--- config.mk ---
export PLATFORM = asap7
export DESIGN_NAME = des_key_schedule_flat
export DESIGN_NICKNAME = d
export VERILOG_FILES = /design/src/rtl/des_pkg.sv /design/src/rtl/des_key_schedule_if.sv /design/src/rtl/des_pc2.sv /design/src/rtl/des_key_schedule.sv /design/src/flat_wrapper.sv
export SDC_FILE = /design/constraint.sdc
export NUM_CORES = 1
export LEC_CHECK = 0
export ABC_CLOCK_PERIOD_IN_PS = 560
export BUFFER_PORTS_ARGS = -buffer_cell BUFx2_ASAP7_75t_R
export CAP_MARGIN = 5
export CORE_MARGIN = 1
export CORE_UTILIZATION = 35
export CORNER = BC
export CTS_BUF_LIST = BUFx2_ASAP7_75t_R BUFx4_ASAP7_75t_R BUFx8_ASAP7_75t_R
export CTS_CLUSTER_SIZE = 25
export DETAILED_ROUTE_END_ITERATION = 8
export GPL_ROUTABILITY_DRIVEN = 0
export PLACE_DENSITY = 0.66
export SLEW_MARGIN = 20
export SYNTH_ARGS = -nofsm -noshare
export SYNTH_HDL_FRONTEND = slang
export SYNTH_SLANG_ARGS = --single-unit
export TNS_END_PERCENT = 5
--- constraint.sdc ---
# times in ps, capacitances in fF
create_clock -name clk -period 560 [get_ports clk]
set_input_delay 56 -clock clk [delete_from_list [all_inputs] [get_ports clk]]
set_output_delay 56 -clock clk [all_outputs]
set_load 3 [all_outputs]
--- src/rtl/des_pkg.sv ---
// Shared DES key-schedule constants: widths, per-round shift counts, PC2 table,
// FSM states and the 28-bit half-key rotator.
package des_pkg;

    localparam int KEY56_W    = 56;
    localparam int HALF_W     = 28;
    localparam int SUBKEY_W   = 48;
    localparam int ROUND_W    = 4;
    localparam int NUM_ROUNDS = 16;

    // SH[r-1] is the left-rotate amount applied to produce C_r/D_r.
    localparam logic [1:0] SH [NUM_ROUNDS] = '{
        2'd1, 2'd1, 2'd2, 2'd2, 2'd2, 2'd2, 2'd2, 2'd2,
        2'd1, 2'd2, 2'd2, 2'd2, 2'd2, 2'd2, 2'd2, 2'd1
    };

    // PC2 source bit (1-based, bit 1 = MSB of C||D) for each subkey bit 1..48.
    localparam int PC2_TBL [SUBKEY_W] = '{
        14, 17, 11, 24,  1,  5,  3, 28, 15,  6, 21, 10,
        23, 19, 12,  4, 26,  8, 16,  7, 27, 20, 13,  2,
        41, 52, 31, 37, 47, 55, 30, 40, 51, 45, 33, 48,
        44, 49, 39, 56, 34, 53, 46, 42, 50, 36, 29, 32
    };

    typedef enum logic {
        IDLE = 1'b0,
        RUN  = 1'b1
    } ks_state_t;

    // Left rotation moves bits toward the MSB; amount is 1 or 2.
    function automatic logic [HALF_W-1:0] rot28(input logic [HALF_W-1:0] v,
                                                input logic [1:0]        amt,
                                                input logic              left);
        logic [HALF_W-1:0] r;
        r = v;
        if (left) begin
            if (amt == 2'd2) r = {v[HALF_W-3:0], v[HALF_W-1:HALF_W-2]};
            else             r = {v[HALF_W-2:0], v[HALF_W-1]};
        end else begin
            if (amt == 2'd2) r = {v[1:0], v[HALF_W-1:2]};
            else             r = {v[0], v[HALF_W-1:1]};
        end
        return r;
    endfunction

endpackage

--- src/rtl/des_key_schedule_if.sv ---
// Load/command and subkey-stream signals between PC1 stage, key schedule and round datapath.
interface des_key_schedule_if;
    import des_pkg::*;

    logic                start;
    logic                decrypt;
    logic [KEY56_W-1:0]  pc1_key;
    logic [SUBKEY_W-1:0] subkey;
    logic                subkey_valid;
    logic                subkey_ready;
    logic [ROUND_W-1:0]  round_idx;
    logic                busy;
    logic                done;

    modport master (
        output start, decrypt, pc1_key, subkey_ready,
        input  subkey, subkey_valid, round_idx, busy, done
    );

    modport slave (
        input  start, decrypt, pc1_key, subkey_ready,
        output subkey, subkey_valid, round_idx, busy, done
    );

endinterface

--- src/rtl/des_pc2.sv ---
// DES PC2 compression permutation, 56 -> 48 bits.
// Latency: purely combinational.
// Backpressure: none, pure wiring.
module des_pc2
    import des_pkg::*;
(
    input  logic [KEY56_W-1:0]  cd,
    output logic [SUBKEY_W-1:0] k
);

    for (genvar j = 0; j < SUBKEY_W; j++) begin : g_bit
        assign k[SUBKEY_W-1-j] = cd[KEY56_W-PC2_TBL[j]];
    end

endmodule

--- src/rtl/des_key_schedule.sv ---
// Sequential DES key schedule: loads C0||D0, streams K1..K16 (or K16..K1 for decrypt).
// Latency: first subkey visible one cycle after start; then one subkey per accept.
// Backpressure: subkey/round_idx hold while subkey_valid && !subkey_ready.
module des_key_schedule
    import des_pkg::*;
(
    input  logic             clk,
    input  logic             rst_n,
    des_key_schedule_if.slave ks
);

    ks_state_t          state, state_nxt;
    logic [HALF_W-1:0]  c_q, d_q;
    logic [ROUND_W-1:0] cnt;
    logic               dec;
    logic               done_q;
    logic               accept;
    logic               last;
    logic [1:0]         step_amt;

    assign accept = (state == RUN) && ks.subkey_ready;
    assign last   = (cnt == 4'd15);

    // Encrypt steps forward to the next round's shift; decrypt undoes the
    // shift of the round that was just emitted.
    assign step_amt = dec ? SH[4'd15 - cnt] : SH[cnt + 4'd1];

    always_ff @(posedge clk or negedge rst_n) begin
        if (!rst_n) state <= IDLE;
        else        state <= state_nxt;
    end

    always_comb begin
        state_nxt = state;
        case (state)
            IDLE:    if (ks.start)      state_nxt = RUN;
            RUN:     if (accept && last) state_nxt = IDLE;
            default:                    state_nxt = IDLE;
        endcase
    end

    always_comb begin
        ks.subkey_valid = (state == RUN);
        ks.busy         = (state == RUN);
        ks.round_idx    = dec ? (4'd15 - cnt) : cnt;
        ks.done         = done_q;
    end

    always_ff @(posedge clk or negedge rst_n) begin
        if (!rst_n) begin
            c_q    <= '0;
            d_q    <= '0;
            cnt    <= '0;
            dec    <= 1'b0;
            done_q <= 1'b0;
        end else begin
            done_q <= 1'b0;
            if (state == IDLE && ks.start) begin
                dec <= ks.decrypt;
                cnt <= '0;
                // C0||D0 already equals C16||D16 since the shifts total 28.
                if (ks.decrypt) begin
                    c_q <= ks.pc1_key[KEY56_W-1:HALF_W];
                    d_q <= ks.pc1_key[HALF_W-1:0];
                end else begin
                    c_q <= rot28(ks.pc1_key[KEY56_W-1:HALF_W], 2'd1, 1'b1);
                    d_q <= rot28(ks.pc1_key[HALF_W-1:0], 2'd1, 1'b1);
                end
            end else if (accept) begin
                if (last) begin
                    done_q <= 1'b1;
                end else begin
                    cnt <= cnt + 4'd1;
                    c_q <= rot28(c_q, step_amt, ~dec);
                    d_q <= rot28(d_q, step_amt, ~dec);
                end
            end
        end
    end

    des_pc2 u_pc2 (
        .cd ({c_q, d_q}),
        .k  (ks.subkey)
    );

endmodule

--- src/flat_wrapper.sv ---
// flat-port wrapper written by rule: the top's interface ports become plain ports
module des_key_schedule_flat import des_pkg::*;
  (clk, rst_n, ks_start, ks_decrypt, ks_pc1_key, ks_subkey_ready, ks_subkey, ks_subkey_valid, ks_round_idx, ks_busy, ks_done);
  des_key_schedule_if ks_i ();
  input  logic clk;
  input  logic rst_n;
  input wire logic [$bits(ks_i.start)-1:0] ks_start;
  input wire logic [$bits(ks_i.decrypt)-1:0] ks_decrypt;
  input wire logic [$bits(ks_i.pc1_key)-1:0] ks_pc1_key;
  input wire logic [$bits(ks_i.subkey_ready)-1:0] ks_subkey_ready;
  output wire logic [$bits(ks_i.subkey)-1:0] ks_subkey;
  output wire logic [$bits(ks_i.subkey_valid)-1:0] ks_subkey_valid;
  output wire logic [$bits(ks_i.round_idx)-1:0] ks_round_idx;
  output wire logic [$bits(ks_i.busy)-1:0] ks_busy;
  output wire logic [$bits(ks_i.done)-1:0] ks_done;
  assign ks_i.start = ks_start;
  assign ks_i.decrypt = ks_decrypt;
  assign ks_i.pc1_key = ks_pc1_key;
  assign ks_i.subkey_ready = ks_subkey_ready;
  assign ks_subkey = ks_i.subkey;
  assign ks_subkey_valid = ks_i.subkey_valid;
  assign ks_round_idx = ks_i.round_idx;
  assign ks_busy = ks_i.busy;
  assign ks_done = ks_i.done;
  des_key_schedule u_core (.clk(clk), .rst_n(rst_n), .ks(ks_i));
endmodule
* Word-level counts from Yosys, hierarchy flattened
Memories as Yosys holds them, arrays and structs flattened.
Index checks and enable logic that the tools add are counted.
** Cells by class
- Mux-type cells :: 29
- Magnitude comparators :: 2
- Reductions and logical operators :: 5
- Div/mod/pow operators :: 0
- Shift operators :: 0
- Multiply operators :: 0
- $add $sub $neg :: 2
- Bitwise operators :: 3
- Equality and inequality tests :: 3
** Operators with widths (number)
- 2-to-1 mux 28 bit :: 14
- 2-to-1 mux 4 bit :: 4
- greater-or-equal comparator 5 bit, second input constant :: 2
- 2-to-1 mux 2 bit :: 5
- inverter 4 -> 5 bit :: 2
- 2-to-1 mux 1 bit :: 5
- adder 4 x 1 -> 4 bit, second input constant :: 1
- == test 4 bit, second input constant :: 1
- subtractor 4 bit, first input constant :: 1
- logical AND 1 bit :: 3
- == test 2 bit, second input constant :: 1
- != test 2 bit, second input constant :: 1
- case mux 1 bit (2 select lines) :: 1
- AND reduction 2 bit :: 1
- nonzero test 2 bit :: 1
- inverter 1 bit :: 1
** Storage, ports and cells
- Output and inout bits :: 55
- Bits in latches :: 0
- ROM bits :: 64
- Memories kept :: 2
- Register bits :: 63
- Bits in writable memories :: 0
- Input bits :: 61
- Logic and storage cells :: 52
** Memory list
- (name not given) :: words 16, width 2, rd ports 1, clocked after memory_dff 0, wr ports 0, RTL line des_key_schedule.sv:26 : assign step_amt = dec ? SH[4'd15 - cnt] : SH[cnt + 4'd1];
- (name not given) :: words 16, width 2, rd ports 1, clocked after memory_dff 0, wr ports 0, RTL line des_key_schedule.sv:26

* Logic depth before layout (Yosys ltp)
Gate-level depths: netlist of the first run.
- Depth after elaboration :: 12
- Mapped depth :: 8
- Depth with buffers taken out :: 5

* Modules after synthesis
From an unflattened synthesis of the first run, not the netlist that was laid out.
** Second synthesis, totals
- Cells, all modules :: 858
- Area, all modules :: 99.815 um2
** By module, submodules not included
- des_key_schedule :: cells an instance 810, seq. area each 23.882 um2, times used 1, area each 96.315 um2
- des_pc2 :: cells an instance 48, seq. area each 0.000 um2, times used 1, area each 3.499 um2

* Worst setup path before layout of the first run
Ideal clock, no wire load.
- Path type :: register to register
- From :: reg u_core.cnt[3]
- To :: reg u_core.c_q[24]
- Library setup time :: 15.5 ps
- Period minus slack after synthesis :: 210.5 ps
- Cell stages (with the launch flop) :: 8
- Arrival :: 195.0 ps
- Setup slack :: 349.5 ps
- Buffers on the path :: 2
- Required time :: 544.5 ps
- Cell sequence :: DFFASRHQNx1 > BUFx3 > AND2x2 > OR3x2 > BUFx2 > OA222x2 > OA21x2 > AOI22x1
** Between the ends
- Word-level cells in the longest chain between the ends :: 12
- Elaborated cells between the ends (all ways) :: 21
- Classes of those cells :: add/sub: 2; eq/ne: 3; mux: 11; bitwise: 2; reduce/logical: 1; memory: 2
** RTL lines
- start: declaration :: RTL line des_key_schedule.sv:14 : logic [ROUND_W-1:0] cnt;
- start signal: assignment :: RTL line des_key_schedule.sv:73 : cnt <= cnt + 4'd1;
- adder 4 x 1 -> 4 bit / subtractor 4 bit (equally long branches) :: RTL line des_key_schedule.sv:26
- inverter 4 -> 5 bit (not written as such) :: RTL line des_key_schedule.sv:26
- memory (16 x 2 bit)
- 2-to-1 mux 2 bit (not written as such) (2 in series) :: RTL line des_key_schedule.sv:26
- 2-to-1 mux 2 bit :: RTL line des_key_schedule.sv:26
- == test 2 bit :: RTL line des_pkg.sv:37, des_pkg.sv:40
- 2-to-1 mux 28 bit, on equally long branches :: RTL line des_pkg.sv:37, des_pkg.sv:40
- 2-to-1 mux 28 bit :: RTL line des_pkg.sv:36 : if (left) begin
- 2-to-1 mux 28 bit :: RTL line des_key_schedule.sv:70 : if (last) begin
- 2-to-1 mux 28 bit :: RTL line des_key_schedule.sv:69 : end else if (accept) begin
- 2-to-1 mux 28 bit :: RTL line des_key_schedule.sv:58 : if (state == IDLE && ks.start) begin
- end signal: assignment :: RTL line des_key_schedule.sv:63 : c_q <= ks.pc1_key[KEY56_W-1:HALF_W];
- end signal: assignment :: RTL line des_key_schedule.sv:66 : c_q <= rot28(ks.pc1_key[KEY56_W-1:HALF_W], 2'd1, 1'b1);
- end signal: assignment :: RTL line des_key_schedule.sv:74 : c_q <= rot28(c_q, step_amt, ~dec);
- end: declaration :: RTL line des_key_schedule.sv:13 : logic [HALF_W-1:0] c_q, d_q;
Several ways; a longest one is shown, not always the timed one. The select of a mux whose other input is x is not followed.
A chain may end at the register's enable or synchronous reset.

* Worst setup path in the final report of the first run
- From :: reg u_core.cnt[0]
- To :: reg u_core.c_q[8]
Same word-level chain as after synthesis.

==> metrics.md, run 1 <==
| Metric | Value |
|---|---|
| CTS root buf | BUFx4_ASAP7_75t_R |
| CTS tree | done |
| Clk buf depth | 2 |
| Total power after layout | 0.00215 W |
| Max-slew violation count | 0 |
| Cells after synthesis | 869 |
| CTS Sinks | 63 |
| Number of routed nets with antenna violations | 0 |
| Area share of the largest cell type after synthesis | 23.7% |
| Achievable clock frequency | 2750 MHz |
| Placed insts | 1,023 |
| Total number of yosys warnings | 1 |
| Transition time at the pin with the least slew margin | 201 ps |
| Post-Place Worst Slack | 205 ps |
| Final-layout setup total negative slack | 0 ps |
| Reg-to-Reg End | u_core.c_q[8] |
| Number of different library cells in the post-synthesis netlist | 34 |
| Final WS setup | 196 ps |
| Flop-to-flop setup slack | 196 ps |
| Number of DRC markers in iteration 0 | 322 |
| #FFs+latches synth | 63 |
| Post-CTS Setup Repair Bufs | 0 |
| Ratio of routed vias to standard cells | 8.77 |
| Arrival time reported for the critical path endpoint | 407 ps |
| Count of port buffers added during placement | 115 |
| Proportion of synthesized chip area in sequential cells | 23.7% |
| Average wire length per cell after detail routing | 2.83 microns |
| Required time of the critical path | 603 ps |
| H-Tree Depth | 3 |
| Post-synth design cell area | 101 sq um |
| Count of endpoints failing hold in the final timing report | 0 |
| Number of cells upsized or downsized after cts | 0 |
| Max FO, Critical Path | 25 |
| Half-perimeter wire length after placement | 1.92 mm |
| Startpoint class of the critical path | register |
| Core Footprint | 283 sq um |
| Hold buffers post-CTS | 0 |
| Area added between synthesis and finish | 6.13% |
| Cell Rows | 62 |
| Overall die width | 19.0 microns |
| Post-layout utilization of the core | 37.8% |
| Combinational Power Share | 69.6% |
| Post-layout min period | 364 ps |
| Synthesized area per cell | 0.116 sq um |
| Final cell count without fillers | 1,041 |
| Initial Utilization | 35.7% |
| Global-route wire length before repair | 4.39 mm |
| Worst supply voltage drop on vdd | 0.00422 V |
| Library cell contributing the largest single delay on the critical path | DFFASRHQNx1_ASAP7_75t_R |
| Final net count | 973 |
| Number of buffers inserted during clock tree synthesis | 9 |
| Total leakage power | 57.4 nW |
| CTS clock-pin slew for the worst setup and hold paths | 19 ps |
| Result of the run | finished, final reports clean |
| Sw Share | 46.9% |
| Num ports | 116 |
| Clock latency of the later-clocked register in the worst-skew pair | 48 ps |
| Sw power | 0.00101 W |
| Max-cap violation count | 0 |
| Number of search-and-repair iterations in the first detailed-routing pass | 4 |
| Most instantiated library cell after synthesis | BUFx2_ASAP7_75t_R |
| Endpoint type of the worst setup path | register |
| Hold crit path type | primary input to asynchronous set/reset pin |
| Biggest area consumer among synthesized cells | DFFASRHQNx1_ASAP7_75t_R |
| Total via count after detailed routing | 9,131 |
| Die H | 19.0 microns |
| Register-to-Register Path Depth | 6 |
| Total global routing overflow | 0 |
| Fraction of synthesis flops using an asynchronous set or reset pin | 100% |
| Biggest area contributors in the synthesized netlist | DFFASRHQNx1_ASAP7_75t_R, BUFx2_ASAP7_75t_R, AO21x1_ASAP7_75t_R |
| Tot GR Track Use | 9.49% |
| Routed wire length | 2.94 mm |
| Ant diodes | 0 |
| Power density normalized to cell area | 20,100 mW/mm^2 |
| Reg-to-reg startpoint | u_core.cnt[0] |
| Final setup skew | 4.23 ps |
| Chain of cells forming the critical path | NAND2x1, BUFx3, AO21x1, OA222x2, NOR2x1, OA33x2 |
| Pin count of the biggest net entering global routing | 64 |
| Cell types with the highest counts after synthesis | BUFx2_ASAP7_75t_R, AO21x1_ASAP7_75t_R, INVx1_ASAP7_75t_R |
| Internal power | 0.00114 W |
| Remaining design rule violation count | 0 |
| Setup violations, final | 0 |
| RSZ-0062 raised after global routing | no |
| Share of post-route cells with drive strength above 1 | 40.8% |
| Main synth FF type | DFFASRHQNx1_ASAP7_75t_R |
| Sequential power share | 24.2% |
| Number of global-route vias before repair | 7,650 |
| Share of total power in the clock network | 6.2% |
| Class of the most critical setup path | register to register |
| Peak per-stage delay on the critical path | 95 ps |
| Rel. slew slack | 37.3% |
| Share of the clock period used by the worst path | 65.0% |
| Die outline area | 360 sq um |
-- cell families (layout without fill, tap and decap cells) --
family | after synthesis | in the layout | share of synthesized area (%)
flops | 63 | 63 | 23.7
xor+xnor | 5 | 5 | 0.795
simple gates | 224 | 224 | 19.9
other cells | 1 | 63 | 0.0433
buf+inv | 236 | 222 | 15.3
compound gates | 340 | 340 | 40.3
-- worst max-delay path, delay by kind of cell, from the launching register on --
kind                   cells  cell delay, ps
AO/OA/AOI/OAI              3             148
flip-flops                 1              95
buffers and inverters      1              39
AND/OR/NAND/NOR            2              68
-- state kept, by name, summed over array words and instances, names as in the netlist --
register / count
u_core.c_q: 28
u_core.d_q: 28
u_core.cnt: 4
u_core.dec: 1
u_core.ks.busy: 1
u_core.ks.done: 1
-- power groups by stage --
stage	Clock, W	Sequential, W	Combinational, W
final	0.000133	0.000520	0.00150
after global routing	0.000139	0.000528	0.00155
after CTS	0.000133	0.000517	0.00149
after detailed placement	0	0.000521	0.00148
after global placement	0	0.000520	0.00147
after floorplan	0	0.000389	0.00150
-- layout make-up --
cell class	instances	area, sq um
Fill cell	1477	176
Timing Repair Buffer	130	10.2
Sequential cell	63	23.9
Tap cell	124	3.62
Tie cell	63	2.76
Clock inverter	3	0.190
Multi-Input combinational cell	569	61.6
Inverter	76	3.32
Clock buffer	13	1.52
-- metal layers --
metal  part of all wire [%]  routed length, microns  vias up  GRT usage, %
M1                        -                       -     3177             -
M7                        0                       0        -             0
M3                       46                    1360      844          17.8
M6                        0                       0        0             0
M4                       14                     415       80          2.39
M2                       37                    1090     5030          23.9
M5                      2.6                      77        0          2.39
-- placed cells by master, fill, tap and decap left out, types with 3 or more instances in the layout --
master	n
AO221x1_ASAP7_75t_R	21
OA33x2_ASAP7_75t_R	27
BUFx2_ASAP7_75t_R	116
OR2x2_ASAP7_75t_R	11
AND2x2_ASAP7_75t_R	34
AND4x1_ASAP7_75t_R	10
AO22x1_ASAP7_75t_R	5
NAND2x1_ASAP7_75t_R	47
XOR2x2_ASAP7_75t_R	4
OA222x2_ASAP7_75t_R	21
AOI21x1_ASAP7_75t_R	8
INVx1_ASAP7_75t_R	76
OA21x2_ASAP7_75t_R	38
BUFx8_ASAP7_75t_R	3
AND3x1_ASAP7_75t_R	31
OA211x2_ASAP7_75t_R	67
BUFx3_ASAP7_75t_R	12
TIEHIx1_ASAP7_75t_R	63
AOI22x1_ASAP7_75t_R	34
DFFASRHQNx1_ASAP7_75t_R	63
OR3x1_ASAP7_75t_R	65
AO21x1_ASAP7_75t_R	95
OA22x2_ASAP7_75t_R	21
BUFx4_ASAP7_75t_R	9
NOR2x1_ASAP7_75t_R	19
-- per-stage QoR --
step                      hold slack, ps  instance area, sq um
after floorplan                     39.1                   104
final                               13.7                   107
after detailed placement            47.3                   105
after global routing                10.9                   107
after CTS                           23.2                   106
after global placement              46.9                   105
-- how the worst max path moves through the flow --
stage / start / endpoint / slack [ps] / cells past startpoint
2_1_floorplan: u_core.cnt[3] / u_core.c_q[24] / 349 / 7
3_3_place_gp: u_core.cnt[3] / u_core.c_q[4] / 203 / 6
3_5_place_dp: u_core.cnt[3] / u_core.c_q[15] / 205 / 7
4_1_cts: u_core.cnt[3] / u_core.c_q[15] / 207 / 7
5_1_grt: u_core.cnt[2] / u_core.c_q[25] / 190 / 5
6_report: u_core.cnt[0] / u_core.c_q[8] / 196 / 6
Power figures use the tool's default switching activity.
==> run 2, diff against run 1 <==
--- a/config.mk
+++ b/config.mk
@@ -5,7 +5,7 @@
 export SDC_FILE = /design/constraint.sdc
 export NUM_CORES = 1
 export LEC_CHECK = 0
-export ABC_CLOCK_PERIOD_IN_PS = 560
+export ABC_CLOCK_PERIOD_IN_PS = 370
 export BUFFER_PORTS_ARGS = -buffer_cell BUFx2_ASAP7_75t_R
 export CAP_MARGIN = 5
 export CORE_MARGIN = 1
==> constraint.sdc (replaced) <==
# times in ps, capacitances in fF
create_clock -name clk -period 370 [get_ports clk]
set_input_delay 37 -clock clk [delete_from_list [all_inputs] [get_ports clk]]
set_output_delay 37 -clock clk [all_outputs]
set_load 3 [all_outputs]
==> run 2 against run 1 <==
  * First-iteration DRC count decreased by 7.1%
  * Global-route usage increased by 0.23 points
  * Core utilization decreased by 0.093 points
  * Worst hold slack got worse by 7.5 ps
  * Power increased by 51%
  * Sequential power increased by 44%
  * Cell area decreased by 0.24%
  * Critical path depth unchanged
  * Register-to-register slack got worse by 140 ps
  * Count of clock-buffer cells in the layout unchanged
  * Die area unchanged
  * Sequential share of layout area increased by 0.055 points
==> metrics.md, run 2 (same netlist as run 1, synthesis figures left out) <==
| Metric | Value |
|---|---|
| Core Footprint | 283 sq um |
| Chain of cells forming the critical path | BUFx3, AND4x2, NOR2x2, OR3x1, OA211x2, AOI22x1 |
| Routed wire length | 2.98 mm |
| Peak per-stage delay on the critical path | 67 ps |
| Share of the clock period used by the worst path | 83.6% |
| Flop-to-flop setup slack | 61 ps |
| Final setup skew | 3.12 ps |
| Arrival time reported for the critical path endpoint | 342 ps |
| Overall die width | 19.0 microns |
| Reg-to-Reg End | u_core.c_q[20] |
| Max-cap violation count | 0 |
| Total via count after detailed routing | 9,103 |
| CP Buf/Inv Count | 1 |
| Worst Hold Path EP | u_core.ks.busy |
| Max-slew violation count | 0 |
| Reg-to-reg startpoint | u_core.cnt[1] |
| Global-route wire length before repair | 4.46 mm |
| Required time of the critical path | 403 ps |
| Gate family responsible for the most delay along the worst path | simple AND/OR/NAND/NOR gates |
| CTS tree | done |
| Area added between synthesis and finish | 5.87% |
| Die H | 19.0 microns |
| Number of cells upsized or downsized after cts | 0 |
| Average wire length per cell after detail routing | 2.86 microns |
| Ratio of routed vias to standard cells | 8.72 |
| Endpoint type of the worst setup path | register |
| Ant diodes | 0 |
| Share of post-route cells with drive strength above 1 | 41.0% |
| Number of DRC markers in iteration 0 | 299 |
| Library cell contributing the largest single delay on the critical path | NOR2x2_ASAP7_75t_R |
| Post-CTS Setup Repair Bufs | 0 |
| Tot GR Track Use | 9.72% |
| Cell Rows | 62 |
| Number of search-and-repair iterations in the first detailed-routing pass | 4 |
| Post-layout min period | 309 ps |
| Number of buffers inserted during clock tree synthesis | 9 |
| CTS Sinks | 63 |
| Class of the most critical setup path | register to register |
| Hold buffers post-CTS | 0 |
| Count of port buffers added during placement | 115 |
| Worst supply voltage drop on vdd | 0.00716 V |
| Remaining design rule violation count | 0 |
| Achievable clock frequency | 3230 MHz |
| Clock latency of the later-clocked register in the worst-skew pair | 48 ps |
| Post-Place Worst Slack | 73.7 ps |
| Max FO, Critical Path | 43 |
| Transition time at the pin with the least slew margin | 242 ps |
| Die outline area | 360 sq um |
| Total leakage power | 57.1 nW |
| Most common cell after layout, fill and taps aside | BUFx2_ASAP7_75t_R |
| Result of the run | finished, final reports clean |
| Num ports | 116 |
| Half-perimeter wire length after placement | 1.96 mm |
| Power density normalized to cell area | 30,500 mW/mm^2 |
| Startpoint class of the critical path | register |
| Rel. slew slack | 24.5% |
| Total global routing overflow | 0 |
| Final net count | 978 |
| Initial Utilization | 35.7% |
| Number of routed nets with antenna violations | 0 |
| CTS root buf | BUFx4_ASAP7_75t_R |
| Cell count of the worst hold path | 2 |
| Hold Crit Start | ks_start |
| Pin count of the biggest net entering global routing | 65 |
| Number of global-route vias before repair | 7,741 |
| Clk buf depth | 2 |
| Hold crit path type | primary input to register |
| CTS clock-pin slew for the worst setup and hold paths | 16 ps |
| Register-to-Register Path Depth | 6 |
| Commonest cells after routing, fill and taps aside | BUFx2_ASAP7_75t_R, AO21x1_ASAP7_75t_R, INVx1_ASAP7_75t_R |
| RSZ-0062 raised after global routing | no |
| Count of endpoints failing hold in the final timing report | 0 |
| Setup violations, final | 0 |
| Biggest regs | u_core.c_q x28, u_core.d_q x28, u_core.cnt x4 |
| Filler instances | 1,461 |
| Final WS setup | 60.6 ps |
| H-Tree Depth | 3 |
| Final-layout setup total negative slack | 0 ps |
-- run 2: changes by cell type in the layout (fill, tap and decap cells not counted) --
cell	before	now
BUFx2_ASAP7_75t_R	116	117
BUFx3_ASAP7_75t_R	12	19
INVx2_ASAP7_75t_R	2	1
BUFx16f_ASAP7_75t_R	2	0
BUFx8_ASAP7_75t_R	3	2
INVx3_ASAP7_75t_R	1	0
-- run 2: how the worst max path moves through the flow --
stage | slack (ps) | depth (start not counted) | to | start
finish | 61 | 6 | u_core.c_q[20] | u_core.cnt[1]
global route | 58 | 6 | u_core.c_q[20] | u_core.cnt[1]
CTS | 72 | 5 | u_core.d_q[7] | u_core.cnt[0]
detailed placement | 74 | 6 | u_core.c_q[9] | u_core.cnt[1]
global placement | 74 | 6 | u_core.d_q[12] | u_core.cnt[1]
floorplan | 159 | 7 | u_core.c_q[24] | u_core.cnt[3]
-- run 2: per-layer routing --
metal / wire length [microns] / vias up / share of wire (%) / track usage (%)
M4: 416 / 91 / 14 / 2.36
M3: 1390 / 852 / 47 / 18.6
M6: 0 / 0 / 0 / 0
M1: - / 3185 / - / -
M5: 78 / 2 / 2.6 / 2.39
M2: 1100 / 4973 / 37 / 24.1
M7: 0 / - / 0 / 0
-- run 2: worst register-to-register path: stages, from the launching register on --
cell                     delay, ps
DFFASRHQNx1_ASAP7_75t_R         54
BUFx3_ASAP7_75t_R               32
AND4x2_ASAP7_75t_R              56
NOR2x2_ASAP7_75t_R              69
OR3x1_ASAP7_75t_R               44
OA211x2_ASAP7_75t_R             29
AOI22x1_ASAP7_75t_R             11
-- run 2: power breakdown --
group	internal, W	total (W)	switching, W	leakage [nW]
registers	0.000471	0.000749	0.000278	7.72
clock network	0.0000897	0.000185	0.0000952	1.11
logic	0.00116	0.00232	0.00116	48.3
-- run 2: area by class of cell --
| cell class | count | area (sq um) | area share (%) |
|---|---|---|---|
| Inverter | 76 | 3.32 | 3.11 |
| Clock buffer | 13 | 1.41 | 1.32 |
| Timing Repair Buffer | 135 | 10.2 | 9.54 |
| Tap cell | 124 | 3.62 | 3.38 |
| Tie cell | 63 | 2.76 | 2.58 |
| Sequential cell | 63 | 23.9 | 22.4 |
| Clock inverter | 1 | 0.0583 | 0.0546 |
| Multi-Input combinational cell | 569 | 61.6 | 57.6 |
-- run 2: stage by stage --
stage,utilization (%),cell area [sq um],cells,total power [W],hold WS (ps)
global placement,37.2,105,1030,0.00303,46.9
floorplan,-,104,931,0.00286,20.1
global route,37.8,107,1044,0.00335,3.44
CTS,37.8,107,1044,0.00322,4.28
finish,37.8,107,1044,0.00325,6.21
detailed placement,37.2,105,1030,0.00304,47.3
==> run 3, diff against run 2 <==
--- a/config.mk
+++ b/config.mk
@@ -5,7 +5,7 @@
 export SDC_FILE = /design/constraint.sdc
 export NUM_CORES = 1
 export LEC_CHECK = 0
-export ABC_CLOCK_PERIOD_IN_PS = 370
+export ABC_CLOCK_PERIOD_IN_PS = 280
 export BUFFER_PORTS_ARGS = -buffer_cell BUFx2_ASAP7_75t_R
 export CAP_MARGIN = 5
 export CORE_MARGIN = 1
@@ -15,7 +15,7 @@
 export CTS_CLUSTER_SIZE = 25
 export DETAILED_ROUTE_END_ITERATION = 8
 export GPL_ROUTABILITY_DRIVEN = 0
-export PLACE_DENSITY = 0.66
+export PLACE_DENSITY = 0.68
 export SLEW_MARGIN = 20
 export SYNTH_ARGS = -nofsm -noshare
 export SYNTH_HDL_FRONTEND = slang
==> constraint.sdc (replaced) <==
# times in ps, capacitances in fF
create_clock -name clk -period 280 [get_ports clk]
set_input_delay 28 -clock clk [delete_from_list [all_inputs] [get_ports clk]]
set_output_delay 28 -clock clk [all_outputs]
set_load 3 [all_outputs]
==> run 3 against run 2 <==
  * Cell count rose by 1.6%
  * Clock power rose by 17%
  * Clock skew rose by 0.083 ps
  * Power rose by 33%
  * Wire length fell by 2.3%
  * Worst hold slack improved by 2.8 ps
  * Core utilization rose by 0.66 points
  * Fmax rose by 12%
  * Sequential share of layout area fell by 0.39 points
  * Non-clock buffer count rose by 17
  * Largest power group unchanged
==> metrics.md, run 3 (same netlist as run 1, synthesis figures left out) <==
| Metric | Value |
|---|---|
| Result of the run | finished, final reports clean |
| Ant diodes | 0 |
| CTS Sinks | 63 |
| Number of DRC markers in iteration 0 | 361 |
| Share of total power in the clock network | 5.0% |
| Post-layout utilization of the core | 38.4% |
| Hold buffers post-CTS | 2 |
| Chain of cells forming the critical path | AOI211x1, OR2x6, OR3x1, OA211x2, AOI22x1 |
| Achievable clock frequency | 3620 MHz |
| Pin count of the biggest net entering global routing | 50 |
| Power density normalized to cell area | 39,700 mW/mm^2 |
| Tot GR Track Use | 9.56% |
| Total via count after detailed routing | 9,166 |
| Overall die width | 19.0 microns |
| Worst Setup SP | u_core.cnt[3] |
| Final WS setup | 3.62 ps |
| Final net count | 995 |
| Reg-to-reg startpoint | u_core.cnt[3] |
| Startpoint class of the critical path | register |
| Average wire length per cell after detail routing | 2.75 microns |
| Reg-to-Reg End | u_core.d_q[0] |
| Post-Place Worst Slack | 23.6 ps |
| Class of the most critical setup path | register to register |
| Die outline area | 360 sq um |
| Routed wire length | 2.91 mm |
| Initial Utilization | 35.7% |
| Global-route wire length before repair | 4.41 mm |
| Core Footprint | 283 sq um |
| Required time of the critical path | 312 ps |
| Cell Rows | 62 |
| Sw Share | 47.0% |
| Worst supply voltage drop on vdd | 0.0103 V |
| Rel. slew slack | 61.3% |
| Commonest cells after routing, fill and taps aside | BUFx2_ASAP7_75t_R, AO21x1_ASAP7_75t_R, INVx1_ASAP7_75t_R |
| Clock latency of the later-clocked register in the worst-skew pair | 47 ps |
| Area added between synthesis and finish | 7.73% |
| Clk buf depth | 2 |
| Num ports | 116 |
| Biggest regs | u_core.c_q x28, u_core.d_q x28, u_core.cnt x4 |
| Max FO, Critical Path | 49 |
| Flop-to-flop setup slack | 4 ps |
| Register-to-Register Path Depth | 5 |
| Post-DP Area | 107 sq um |
| Number of routed nets with antenna violations | 0 |
| Library cell contributing the largest single delay on the critical path | AOI211x1_ASAP7_75t_R |
| M3 Routed Length | 1.42 mm |
| Post-CTS Setup Repair Bufs | 0 |
| Filler instances | 1,513 |
| Sw power | 0.00203 W |
| Total leakage power | 59.2 nW |
| RSZ-0062 raised after global routing | no |
| Peak per-stage delay on the critical path | 59 ps |
| Most common cell after layout, fill and taps aside | BUFx2_ASAP7_75t_R |
| Setup violations, final | 0 |
| Total global routing overflow | 0 |
| Count of port buffers added during placement | 115 |
| Final instance area | 109 sq um |
| Share of post-route cells with drive strength above 1 | 42.0% |
| Number of global-route vias before repair | 8,010 |
| H-Tree Depth | 3 |
| Sequential power share | 22.1% |
| Number of buffers inserted during clock tree synthesis | 9 |
| Number of cells upsized or downsized after cts | 0 |
| Number of search-and-repair iterations in the first detailed-routing pass | 4 |
| Hold crit path type | primary input to asynchronous set/reset pin |
| Max-cap violation count | 0 |
| Combinational Power Share | 72.9% |
| M2 wire length | 1.02 mm |
| Ratio of routed vias to standard cells | 8.64 |
| Endpoint type of the worst setup path | register |
| Die H | 19.0 microns |
| Count of endpoints failing hold in the final timing report | 0 |
| Internal power | 0.00229 W |
| M4 WL post-DR | 370 microns |
| Transition time at the pin with the least slew margin | 124 ps |
| CTS root buf | BUFx4_ASAP7_75t_R |
| Half-perimeter wire length after placement | 1.97 mm |
| Arrival time reported for the critical path endpoint | 308 ps |
| CTS tree | done |
| Max-slew violation count | 0 |
| Final-layout setup total negative slack | 0 ps |
| Post-layout min period | 276 ps |
| Remaining design rule violation count | 0 |
| Final setup skew | 3.20 ps |
| CTS clock-pin slew for the worst setup and hold paths | 17 ps |
| Share of the clock period used by the worst path | 98.7% |
## run 3: metrics by stage
stage / total power, W / hold WS (ps) / instances
final: 0.00432 / 9.02 / 1061
after global routing: 0.00444 / 8.10 / 1061
after CTS: 0.00428 / 7.49 / 1061
after detailed placement: 0.00406 / 48.2 / 1045
after global placement: 0.00405 / 47.6 / 1045
after floorplan: 0.00378 / 11.1 / 931
## run 3: worst max-delay path, delay by kind of cell (launching register included)
kind / cells / cell delay, ps
simple gates: 2 / 74
flops: 1 / 59
compound gates: 3 / 97
## run 3: how the worst max path moves through the flow
stage / end / slack, ps / cells after the start
2_1_floorplan: u_core.c_q[24] / 69 / 7
3_3_place_gp: u_core.d_q[12] / 30 / 6
3_5_place_dp: u_core.d_q[10] / 24 / 6
4_1_cts: u_core.d_q[10] / 21 / 6
5_1_grt: u_core.d_q[0] / 2 / 5
6_report: u_core.d_q[0] / 4 / 5
## run 3: routing by layer
metal | share of wire (%) | GRT usage, % | vias up
M6 | 0 | 0 | 0
M4 | 13 | 2.53 | 109
M5 | 3.5 | 2.57 | 0
M2 | 35 | 22.1 | 5008
M7 | 0 | 0 | -
M3 | 49 | 19.3 | 830
M1 | - | - | 3219
## run 3: final cells by class
class	count	area, sq um	area share (%)
Tie cell	63	2.76	2.53
Clock inverter	2	0.117	0.107
Multi-Input combinational cell	569	61.6	56.7
Tap cell	124	3.62	3.33
Clock buffer	12	1.14	1.05
Timing Repair Buffer	152	12.3	11.3
Inverter	76	3.32	3.06
Sequential cell	63	23.9	22.0
## run 3: power by group through the flow
stage	Clock, W	Combinational, W	Sequential [W]
3_5_place_dp	0	0.00311	0.000956
5_1_grt	0.000230	0.00325	0.000967
2_1_floorplan	0	0.00300	0.000778
6_report	0.000217	0.00315	0.000953
3_3_place_gp	0	0.00309	0.000955
4_1_cts	0.000218	0.00312	0.000947
